--- config.mk ---
export PLATFORM = ihp-sg13g2
export DESIGN_NAME = fetch_stage_ctrl
export DESIGN_NICKNAME = d
export VERILOG_FILES = /design/src/rtl/fetch_stage_ctrl.sv
export SDC_FILE = /design/constraint.sdc
export NUM_CORES = 1
export LEC_CHECK = 0
export ABC_AREA = 1
export BUFFER_PORTS_ARGS = -buffer_cell sg13g2_buf_2
export CORE_MARGIN = 20
export CORE_UTILIZATION = 56
export CTS_CLUSTER_SIZE = 6
export DETAILED_ROUTE_END_ITERATION = 8
export PLACE_DENSITY = 0.89
export RECOVER_POWER = 100
export SKIP_LAST_GASP = 1
export SYNTH_ARGS = -nofsm -noshare
export SYNTH_HDL_FRONTEND = slang
export SYNTH_SLANG_ARGS = --single-unit
--- constraint.sdc ---
create_clock -name clk -period 7.24 [get_ports clk]
set_clock_uncertainty 0.2 [all_clocks]
set_input_delay 0.362 -clock clk [delete_from_list [all_inputs] [get_ports clk]]
set_output_delay 0.362 -clock clk [all_outputs]
set_load 0.02 [all_outputs]
--- src/rtl/fetch_stage_ctrl.sv ---
// Fetch stage controller: PC register, next-PC selection, IF/ID pipeline
// register driven by the hazard unit, and saturating debug event counters.
module fetch_stage_ctrl #(
  parameter logic [31:0] RESET_PC = 32'h0000_0000,
  parameter int          CNT_W    = 16
) (
  input  logic             clk,
  input  logic             reset,
  input  logic             PC_Write,
  input  logic             IF_ID_Write,
  input  logic             Flush,
  input  logic             Stall,
  input  logic             PCSource,
  input  logic [1:0]       Jump,
  input  logic [31:0]      BranchTarget,
  input  logic [31:0]      JumpTarget,
  input  logic [31:0]      JumpReg,
  input  logic [31:0]      InstrIn,
  output logic [31:0]      PC,
  output logic [31:0]      Instruction_ID,
  output logic [31:0]      PCPlus4_ID,
  output logic             Valid_ID,
  output logic [CNT_W-1:0] StallCount,
  output logic [CNT_W-1:0] FlushCount
);

  localparam logic [1:0]       JUMP_ABS = 2'd1;
  localparam logic [1:0]       JUMP_REG = 2'd2;
  localparam logic [CNT_W-1:0] CNT_MAX  = {CNT_W{1'b1}};
  localparam logic [CNT_W-1:0] CNT_ONE  = {{(CNT_W-1){1'b0}}, 1'b1};

  logic [31:0] pc_q;
  logic [31:0] pc_plus4;
  logic [31:0] next_pc;

  // Sequential address wraps naturally modulo 2^32.
  assign pc_plus4 = pc_q + 32'd4;
  assign PC       = pc_q;

  // Next-PC select: taken branch beats any jump; reserved jump code falls through to sequential.
  always_comb begin
    next_pc = pc_plus4;
    if (PCSource) begin
      next_pc = BranchTarget;
    end else begin
      case (Jump)
        JUMP_ABS: next_pc = JumpTarget;
        JUMP_REG: next_pc = JumpReg;
        default:  next_pc = pc_plus4;
      endcase
    end
  end

  // PC register: advances only when the hazard unit permits it.
  always_ff @(posedge clk) begin
    if (reset) begin
      pc_q <= RESET_PC;
    end else if (PC_Write) begin
      pc_q <= next_pc;
    end
  end

  // IF/ID register: flush inserts a bubble even when the write enable is low.
  always_ff @(posedge clk) begin
    if (reset) begin
      Instruction_ID <= 32'h0000_0000;
      PCPlus4_ID     <= 32'h0000_0000;
      Valid_ID       <= 1'b0;
    end else if (Flush) begin
      Instruction_ID <= 32'h0000_0000;
      PCPlus4_ID     <= 32'h0000_0000;
      Valid_ID       <= 1'b0;
    end else if (IF_ID_Write) begin
      Instruction_ID <= InstrIn;
      PCPlus4_ID     <= pc_plus4;
      Valid_ID       <= 1'b1;
    end
  end

  // Stall event counter, sticks at all-ones.
  always_ff @(posedge clk) begin
    if (reset) begin
      StallCount <= '0;
    end else if (Stall && (StallCount != CNT_MAX)) begin
      StallCount <= StallCount + CNT_ONE;
    end
  end

  // Flush event counter, sticks at all-ones.
  always_ff @(posedge clk) begin
    if (reset) begin
      FlushCount <= '0;
    end else if (Flush && (FlushCount != CNT_MAX)) begin
      FlushCount <= FlushCount + CNT_ONE;
    end
  end

endmodule

==> results of run 1 <==
-- power by group --
part	switching, µW	total [µW]	internal (µW)
clock network	273	927	654
registers	15.7	1010	999
logic	104	165	61.0
total	392	2110	1710
-- per-stage QoR --
| step | hold slack [ns] | total power [µW] | std cells | setup WS [ns] |
|---|---|---|---|---|
| 4_1_cts | 0.000586 | 2110 | 1298 | 4.12 |
| 5_1_grt | 0.00360 | 2160 | 1301 | 2.93 |
| 3_5_place_dp | 0.0830 | 1180 | 1232 | 4.19 |
| 3_3_place_gp | 0.0790 | 1170 | 1232 | 4.32 |
| 2_1_floorplan | 0.0816 | 1110 | 956 | 4.60 |
| 6_report | 0.0179 | 2110 | 1301 | 3.31 |
-- layout make-up --
type                            count  area (µm²)  area share [%]
Clock inverter                      1        5.44          0.0317
Timing Repair Buffer              349        2950            17.2
Multi-Input combinational cell    536        4880            28.4
Tie cell                          129         936            5.45
Clock buffer                       49        1500            8.75
Inverter                          108         588            3.42
Sequential cell                   129        6320            36.8
-- worst paths after layout --
kind                            cells past startpoint  slack, ns           endpoint
worst max register to register                     16       3.31             PC[31]
worst max-delay path                               16       3.31             PC[31]
worst min register to register                      2       0.10  Instruction_ID[5]
worst min-delay path                                3       0.02              PC[0]
-- repair_timing --
| item | 4_1_cts | 5_1_grt |
|---|---|---|
| endpoints found under the hold margin | 18 | 3 |
| hold buffers | 16 | 3 |
| gates resized for setup | 0 | 0 |
| endpoints found under the setup margin | 0 | 0 |
-- logic make-up (layout without fill, tap and decap cells) --
group | Yosys count | count (layout) | share of synthesized area [%]
simple gates | 290 | 290 | 20.0
compound gates | 223 | 223 | 17.1
buf+inv | 162 | 507 | 9.03
flops | 129 | 129 | 51.1
xor+xnor | 23 | 23 | 2.70
other cells | 1 | 129 | 0.0586
-- routing by layer --
| layer | vias to the layer above | share of wire [%] | track usage (%) |
|---|---|---|---|
| Metal4 | 7 | 7.2 | 0.536 |
| Metal5 | - | 0.24 | 0.0973 |
| Metal2 | 3430 | 52 | 34.7 |
| Metal1 | 3684 | - | - |
| Metal3 | 394 | 41 | 19.2 |
-- cells in the mapped netlist, drive strengths merged (3+ instances only) --
master / instances / share of area (%)
dfrbpq: 129 / 51
inv: 108 / 4.7
a21oi: 104 / 7.7
o21ai: 84 / 6.2
nand2: 83 / 5.1
nor2: 58 / 3.4
buf: 53 / 4.2
nand3: 53 / 3.9
nor3: 34 / 2.8
a22oi: 28 / 2.5
nand2b: 26 / 1.9
xnor2: 19 / 2.2
nor2b: 17 / 1.2
nand4: 8 / 0.70
a221oi: 7 / 0.82
and2: 5 / 0.37
xor2: 4 / 0.47
and3: 3 / 0.31
nor4: 3 / 0.26
-- sequential cells by signal, indices dropped and copies added (netlist names) --
name,count
Instruction_ID,32
PCPlus4_ID,32
PC,32
FlushCount,16
StallCount,16
Valid_ID,1
-- critical path: stages, from the launching register on --
cell and delay, ns:
dfrbpq_1 0.24, nand2_1 0.13, nor3_1 0.28, nand4_1 0.31
nor3_1 0.30, nand4_1 0.25, nor3_1 0.32, nand4_1 0.30
nor3_1 0.43, nand3_1 0.29, nor3_1 0.31, nand3_1 0.13
nand2_1 0.09, nand2_2 0.06, nand2_2 0.03, nand2_1 0.06
a21oi_2 0.06
==> metrics.cfg, run 1 <==
[setup_path]
cp.arrival_ns = 3.97
worstPathRequired_ns = 7.28
crit_type = reg -> reg
cp-startpoint = PC[2]
crit_path_start_kind = flop
regToRegStartpoint = PC[2]
worst-path-max-fanout = 6
end_kind = flop

[cts]
cts_root_buffer = buf_8
clkTransAtPathRegs_ns = 0.03
insertion_delay_ns = 0.37
cts_tree = built
cts_setup_buffers = 0
cts_sinks = 129
cts-buffers-inserted = 49
clockBufferDepth = 3
h-tree-depth = 5

[placed_design]
place_area_um2 = 15700
hpwlAfterDp_mm = 26.6
gp_congestion = 0.603
port_buffers = 265

[cells_and_area]
syn_to_final_growth_pct = 38.8
drive_gt1_share_pct = 14.5
fin_nets = 1439
fin_util_pct = 80.6
mostFrequentLayoutCells = buf_1 (196), buf_2 (134), dfrbpq_1 (129), tiehi (129), inv_1 (109)
final_area_um2 = 17200
antennaDiodeCount = 0
nFillCells = 918
final_common_cell = buf_1

[die]
rows = 38
num_tap_cells = 0
die_h_um = 189
fp.dieW_um = 189
die-area_um2 = 35600
start_util_pct = 58.1
core_um2 = 21300
ios = 266

[min_path]
hp-start = BranchTarget[0]
hp-class = in -> reg

[routing]
wl_metal4_mm = 2.69
dr.pass1.iters = 5
routed_via_density = 5.78
vias = 7515
drt-wirelength-per-cell_um = 28.6
drt_iter0_drc = 658
drt-total-wl_mm = 37.2
wl_metal2_mm = 19.2
drc = 0
routed-wl-metal3_mm = 15.3
detail-route-antenna-nets = 0

[global_routing]
grt_pass1_wl_mm = 52.6
grt_max_degree = 17
antenna_found_initial = 0
grt_pass1_vias = 7160
grtUsageTotal_pct = 13.2
grt_overflow_total = 0

[timing]
grt_setup_unrepaired = no
fin_crit_ns = 3.93
slew_headroom_pct = 82.7
finalSetupViolations = 0
worst_pin_slew_ns = 0.434
finalHoldViolations = 0
clock.fmax_mhz = 255
fin_crit_sh_pct = 54.2
fanout_violations = 1
maxSlewViolCount = 0
setup_tns_ns = 0

[logic_synthesis]
synthFlopType = dfrbpq_1
synth_cell_types = 27
syn_avg_cell_area_um2 = 14.9
synthCells = 828
yosysSeqAreaShare_pct = 51.1
yosys_warnings = 1
netlist_area_um2 = 12400
synth.ff_latch_count = 129

[power]
ir_worst_vdd_v = 0.00323
p_per_area_nw_per_um2 = 123
p_leak_uw = 0.374

[run_status]
status = complete, but fails checks
violations = fanout limit

[run]
drv_cap = 0

Power figures use the tool's default switching activity.
==> run 2, diff against run 1 <==
CORE_UTILIZATION = 47   (was 56)
PLACE_DENSITY = 0.79   (was 0.89)
clock period = 3.4 ns   (was 7.24 ns; I/O delays follow)
==> run 2 against run 1 <==
  * The flow still finishes with violations (fanout limit)
  * Die area grew 15%
  * First-iteration DRC count shrank 16%
  * Wire length is 1.8% lower
  * Critical path type unchanged
  * Register-to-register slack got worse by 3.1 ns
  * Combinational power grew to 2.5 times the previous value
  * Non-clock buffer count grew 90
  * Sequential cell count unchanged
  * Sequential share of layout area shrank 2.9 points
  * Cell count grew 6.9%
  * Critical endpoint is now PC[29]
  * Sequential power rose by 110%
  * Via count grew 3.3%
  * Critical path depth grew 2
  * Largest power group unchanged
==> metrics.cfg, run 2 (synthesis results as in run 1) <==
[cells_and_area]
antennaDiodeCount = 0  ; unchanged
final_area_um2 = 18600  ; was 17200 µm²
syn_to_final_growth_pct = 50.5  ; was 38.8%
fin_nets = 1529  ; was 1439
nFillCells = 1196  ; was 918
mostFrequentLayoutCells = buf_1 (202), buf_2 (136), dfrbpq_1 (129), tiehi (129), inv_1 (109)  ; was buf_1 (196), buf_2 (134), dfrbpq_1 (129), tiehi (129), inv_1 (109)
fin_util_pct = 72.6  ; was 80.6%
final_common_cell = buf_1  ; unchanged
drive_gt1_share_pct = 14.4  ; was 14.5%

[setup_path]
crit_type = reg -> reg  ; unchanged
cp-startpoint = PC[2]  ; unchanged
worstSetupEndpoint = PC[29]  ; was PC[31]
rr_endpoint = PC[29]  ; was PC[31]
worst-path-max-fanout = 6  ; unchanged
end_kind = flop  ; unchanged
critPathTopFamily = simple AND/OR/NAND/NOR gates  ; unchanged
crit_top_cell = nor3_2  ; was nor3_1
cp_cell_sequence = nand2_2 -> nor3_2 -> nand4_1 -> buf_2 -> nor3_2 -> nand4_1 -> nor3_2 -> nand4_1 -> buf_2 -> nor3_2 -> nand3_1 -> nor3_2 -> xor2_1 -> nand2_2 -> nand2_2 -> nand2b_2 -> dlygate4sd3_1 -> a21oi_2  ; was nand2_1 -> nor3_1 -> nand4_1 -> nor3_1 -> nand4_1 -> nor3_1 -> nand4_1 -> nor3_1 -> nand3_1 -> nor3_1 -> nand3_1 -> nand2_1 -> nand2_2 -> nand2_2 -> nand2_1 -> a21oi_2
r2r_cells = 18  ; was 16
cp.arrival_ns = 3.24  ; was 3.97 ns
crit_path_start_kind = flop  ; unchanged
regToRegStartpoint = PC[2]  ; unchanged
r2r_slack_ns = 0.20  ; was 3.31 ns
max_stage_delay_ns = 0.39  ; was 0.43 ns
worstPathRequired_ns = 3.44  ; was 7.28 ns
crit_cells = 18  ; was 16
cpMaxStageDelayCell = dlygate4sd3_1  ; was nor3_1
cp_num_buf_inv = 3  ; was 0

[global_routing]
grt_overflow_total = 0  ; unchanged
grt_max_degree = 17  ; unchanged
grt_pass1_vias = 7708  ; was 7160
grtUsageTotal_pct = 11.7  ; was 13.2%
grt_pass1_wl_mm = 54.7  ; was 52.6 mm
antenna_found_initial = 0  ; unchanged

[timing]
worst_pin_slew_ns = 0.400  ; was 0.434 ns
setup_tns_ns = 0  ; unchanged
slew_headroom_pct = 84.0  ; was 82.7%
fanout_violations = 1  ; unchanged
fin_crit_ns = 3.20  ; was 3.93 ns
fin_crit_sh_pct = 94.1  ; was 54.2%
maxSlewViolCount = 0  ; unchanged
clock.fmax_mhz = 313  ; was 255 MHz
finalHoldViolations = 0  ; unchanged
finalSetupViolations = 0  ; unchanged

[placed_design]
port_buffers = 265  ; unchanged
hpwlAfterDp_mm = 26.5  ; was 26.6 mm
place_area_um2 = 15700  ; about the same
gp_congestion = 0.603  ; about the same

[cts]
cts_root_buffer = buf_8  ; unchanged
ctsResizeCount = 0  ; unchanged
h-tree-depth = 5  ; unchanged
cts_sinks = 129  ; unchanged
cts_tree = built  ; unchanged
clkTransAtPathRegs_ns = 0.03  ; about the same
clockBufferDepth = 3  ; unchanged
insertion_delay_ns = 0.37  ; about the same
cts-buffers-inserted = 49  ; unchanged

[power]
p_leak_uw = 0.579  ; was 0.374 µW
ir_worst_vdd_v = 0.0118  ; was 0.00323 V
p_per_area_nw_per_um2 = 244  ; was 123 nW/µm²

[die]
core_um2 = 25700  ; was 21300 µm²
ios = 266  ; unchanged
rows = 42  ; was 38
num_tap_cells = 0  ; unchanged
fp.dieW_um = 202  ; was 189 µm
die-area_um2 = 40900  ; was 35600 µm²
die_h_um = 202  ; was 189 µm
start_util_pct = 48.2  ; was 58.1%

[run_status]
violations = fanout limit  ; unchanged
status = complete, but fails checks  ; unchanged

[routing]
dr.pass1.iters = 5  ; unchanged
vias = 7761  ; was 7515
drt-total-wl_mm = 36.5  ; was 37.2 mm
drt_iter0_drc = 555  ; was 658
detail-route-antenna-nets = 0  ; unchanged
drc = 0  ; unchanged
routed_via_density = 5.58  ; was 5.78
drt-wirelength-per-cell_um = 26.3  ; was 28.6 µm

[run]
drv_cap = 0  ; unchanged

[min_path]
hp-class = in -> reg  ; unchanged

[run 2: cell count changes in the layout (fill, tap and decap cells not counted)]
cell,before,now
nor3_1,34,29
dlygate4sd3_1,19,101
nand2_1,80,76
nor3_2,0,5
nand2_2,3,7
buf_1,196,202
buf_2,134,136
[run 2: layer usage]
metal   global-route usage, %  wire length (µm)  vias to the layer above
Metal1                      -                 -                     3850
Metal2                   29.9             18900                     3545
Metal3                   17.8             15500                      354
Metal4                  0.547              2070                       12
Metal5                      0                66                        -
[run 2: worst register-to-register path, stage by stage (launching register included)]
cell	delay [ns]
dfrbpq_1	0.24
nand2_2	0.10
nor3_2	0.14
nand4_1	0.14
buf_2	0.12
nor3_2	0.15
nand4_1	0.25
nor3_2	0.20
nand4_1	0.15
buf_2	0.11
nor3_2	0.10
nand3_1	0.21
nor3_2	0.18
xor2_1	0.18
nand2_2	0.07
nand2_2	0.04
nand2b_2	0.04
dlygate4sd3_1	0.39
a21oi_2	0.06
[run 2: report_power, final]
| group | internal, µW | switching (µW) |
|---|---|---|
| clock | 1390 | 578 |
| sequential | 2130 | 31.4 |
| combinational | 189 | 229 |
| total | 3710 | 838 |
[run 2: metrics by stage]
stage	std cells	worst slack (ns)	hold WS [ns]	power [µW]
detailed placement	1235	0.499	0.0819	2510
CTS	1386	0.113	0.000384	4550
floorplan	956	0.762	0.0742	2360
global route	1391	-0.0255	0.0337	4680
finish	1391	0.201	0.0164	4550
global placement	1235	0.609	0.0785	2500
[run 2: what timing repair did]
item	CTS	global route
setup buffers	0	5
hold buffers	101	0
hold endpoints to repair	85	0
setup endpoints to repair	0	6
[run 2: worst min-delay path by stage]
stage               cells after the start         startpoint                  to
floorplan                               2        InstrIn[14]  Instruction_ID[14]
global placement                        2  Instruction_ID[1]   Instruction_ID[1]
detailed placement                      2  Instruction_ID[6]   Instruction_ID[6]
CTS                                     4           PCSource               PC[6]
global route                            4           PCSource               PC[6]
finish                                  4           PCSource               PC[6]
[run 2: final cells by class]
class / instances / area, µm² / share of cell area (%)
clock buffer: 49 / 1500 / 8.07
clock inverter: 1 / 5.44 / 0.0292
inverter: 108 / 588 / 3.16
multi-input combinational: 536 / 4930 / 26.5
sequential: 129 / 6320 / 33.9
tie: 129 / 936 / 5.02
timing repair buffer: 439 / 4350 / 23.3
==> run 3, diff against run 2 <==
CELL_PAD_IN_SITES_DETAIL_PLACEMENT = 1   (was not set)
CELL_PAD_IN_SITES_GLOBAL_PLACEMENT = 1   (was not set)
CORE_UTILIZATION = 35   (was 47)
MAX_ROUTING_LAYER = Metal4   (was not set)
PLACE_DENSITY = not set   (was 0.79)
PLACE_DENSITY_LB_ADDON = 0.1   (was not set)
==> run 3 against run 2 <==
  * The flow still finishes with violations (fanout limit)
  * Global-route usage grew 1.6 points
  * Combinational power barely moved
  * Register-to-register slack improved by 0.10 ns
  * First-iteration DRC count decreased by 48%
  * Cell area barely moved
  * Wire length is 3.3% higher
  * Via count is 6.2% lower
  * Die area up 27%
  * Critical path depth shrank 1
  * Clock-buffer cell count unchanged
  * Critical path type unchanged
  * Largest cell class unchanged
==> metrics.cfg, run 3 (synthesis results as in run 1) <==
[cells_and_area]
syn_to_final_growth_pct = 50.5  ; about the same
drive_gt1_share_pct = 13.9  ; was 14.4%
mostFrequentLayoutCells = buf_1 (205), buf_2 (132), dfrbpq_1 (129), tiehi (129), inv_1 (109)  ; was buf_1 (202), buf_2 (136), dfrbpq_1 (129), tiehi (129), inv_1 (109)
final_common_cell = buf_1  ; unchanged
antennaDiodeCount = 0  ; unchanged
fin_nets = 1529  ; unchanged
nFillCells = 2481  ; was 1196
layout.cells.non_filler = 1391  ; unchanged

[routing]
drt-wirelength-per-cell_um = 27.1  ; was 26.3 µm
wl_metal2_mm = 21.1  ; was 18.9 mm
detail-route-antenna-nets = 0  ; unchanged
routed-wl-metal3_mm = 15.8  ; was 15.5 mm
routed_via_density = 5.23  ; was 5.58
drc = 0  ; unchanged
drt_iter0_drc = 287  ; was 555
dr.pass1.iters = 5  ; unchanged
vias = 7278  ; was 7761
wl_metal4_um = 863  ; was 2.07 mm
drt-total-wl_mm = 37.8  ; was 36.5 mm

[setup_path]
cp.arrival_ns = 3.14  ; was 3.24 ns
critPathTopFamily = simple AND/OR/NAND/NOR gates  ; unchanged
worstPathRequired_ns = 3.44  ; about the same
crit_type = reg -> reg  ; unchanged
cpMaxStageDelayCell = dlygate4sd3_1  ; unchanged
end_kind = flop  ; unchanged
worst-path-max-fanout = 6  ; unchanged
crit_top_cell = nor3_2  ; unchanged
cp_cell_sequence = nand2_2 -> nor3_2 -> nand4_1 -> nor3_2 -> nand4_1 -> buf_1 -> nor3_2 -> nand4_1 -> buf_1 -> nor3_2 -> nand3_1 -> xnor2_1 -> nand2_1 -> nand3_1 -> nand2b_1 -> dlygate4sd3_1 -> a21oi_1  ; was nand2_2 -> nor3_2 -> nand4_1 -> buf_2 -> nor3_2 -> nand4_1 -> nor3_2 -> nand4_1 -> buf_2 -> nor3_2 -> nand3_1 -> nor3_2 -> xor2_1 -> nand2_2 -> nand2_2 -> nand2b_2 -> dlygate4sd3_1 -> a21oi_2
cp_num_buf_inv = 3  ; unchanged
crit_path_start_kind = flop  ; unchanged
max_stage_delay_ns = 0.38  ; was 0.39 ns

[cts]
clkTransAtPathRegs_ns = 0.03  ; about the same
insertion_delay_ns = 0.37  ; about the same
clockBufferDepth = 3  ; unchanged
cts_tree = built  ; unchanged
cts_root_buffer = buf_8  ; unchanged
cts-buffers-inserted = 49  ; unchanged
cts_sinks = 129  ; unchanged
ctsResizeCount = 0  ; unchanged
h-tree-depth = 5  ; unchanged

[power]
p_leak_uw = 0.989  ; was 0.579 µW
p_comb_share_pct = 9.1  ; was 9.2%
ir_worst_vdd_v = 0.00389  ; was 0.0118 V
p_clk_share_pct = 43.4  ; about the same
p_int_uw = 3710  ; about the same
finalPower_uw = 4540  ; was 4550 µW
switchingPower_uw = 832  ; was 838 µW
switching_share_pct = 18.3  ; was 18.4%
p_per_area_nw_per_um2 = 244  ; about the same
seqPwrFrac_pct = 47.5  ; about the same

[global_routing]
grt_pass1_wl_mm = 56.9  ; was 54.7 mm
grt_overflow_total = 0  ; unchanged
grt_pass1_vias = 7964  ; was 7708
grt_max_degree = 17  ; unchanged
antenna_found_initial = 0  ; unchanged
grtUsageTotal_pct = 13.4  ; was 11.7%

[placed_design]
dp_cells = 1233  ; was 1235
gp_congestion = 0.700  ; was 0.603
port_buffers = 265  ; unchanged
hpwlAfterDp_mm = 29.5  ; was 26.5 mm

[die]
core_um2 = 34800  ; was 25700 µm²
fp.dieW_um = 228  ; was 202 µm
ios = 266  ; unchanged
start_util_pct = 35.6  ; was 48.2%
die_h_um = 228  ; was 202 µm
rows = 49  ; was 42
num_tap_cells = 0  ; unchanged
die-area_um2 = 52000  ; was 40900 µm²

[timing]
slew_headroom_pct = 83.0  ; was 84.0%
clock.fmax_mhz = 323  ; was 313 MHz
maxSlewViolCount = 0  ; unchanged
fanout_violations = 1  ; unchanged
finalHoldViolations = 0  ; unchanged
setup_tns_ns = 0  ; unchanged
grt_setup_unrepaired = no
worst_pin_slew_ns = 0.426  ; was 0.400 ns
fin_crit_ns = 3.10  ; was 3.20 ns
finalSetupViolations = 0  ; unchanged
fin_crit_sh_pct = 91.1  ; was 94.1%
hold-worst-slack_ns = 0.00723  ; was 0.0164 ns

[run_status]
status = complete, but fails checks  ; unchanged
violations = fanout limit  ; unchanged

[min_path]
hp-class = in -> reg  ; unchanged

[run]
drv_cap = 0  ; unchanged

==> run 3: cell count changes in the layout (fill, tap and decap cells not counted), sizes merged <==
cell	delta
buf	-1
dlygate4sd3	+1
==> run 3: path summary, 6_finish.rpt <==
check                            end          startpoint  cells after the start  slack [ns]
setup / recovery              PC[27]               PC[2]                     17        0.30
hold / removal                PC[13]      JumpTarget[13]                      5       0.007
setup reg to reg              PC[27]               PC[2]                     17        0.30
hold reg to reg   Instruction_ID[29]  Instruction_ID[29]                      2        0.09
==> run 3: power groups by stage <==
stage | sequential, µW | combinational [µW] | clock [µW]
finish | 2160 | 414 | 1970
global route | 2160 | 458 | 2070
CTS | 2160 | 426 | 2000
detailed placement | 2170 | 344 | 0
global placement | 2170 | 342 | 0
floorplan | 2200 | 159 | 0
==> run 3: through the flow <==
stage               instance area (µm²)  setup WS [ns]  utilization, %
finish                            18600          0.304            53.6
global route                      18600         0.0521            53.6
CTS                               18800         0.0589            54.2
detailed placement                15700          0.194            45.0
global placement                  15700          0.304            45.0
floorplan                         13300          0.762               -
==> run 3: cell type report <==
type,instances,area [µm²],share of cell area (%)
clock buffer,49,1500,8.08
clock inverter,1,5.44,0.0292
inverter,108,588,3.16
multi-input combinational,536,4920,26.4
sequential,129,6320,33.9
tie,129,936,5.03
timing repair buffer,439,4350,23.4
==> run 3: routing by layer <==
layer | up-vias | part of all wire [%] | track usage [%]
Metal2 | 3343 | 56 | 25.1
Metal4 | 0 | 2.3 | 0.0510
Metal1 | 3852 | - | -
Metal3 | 83 | 42 | 14.6
Metal5 | - | 0 | -
==> run 3: worst min-delay path: cells and delay by family <==
family | cells | cell delay (ns)
compound gates | 2 | 0.14
buf+inv | 1 | 0.05
simple gates | 2 | 0.15
==> run 3: timing repair <==
action                                  in CTS  in global routing
hold buffers                               102                  0
endpoints found under the setup margin       0                 12
endpoints found under the hold margin       88                  0
setup buffers                                0                  6
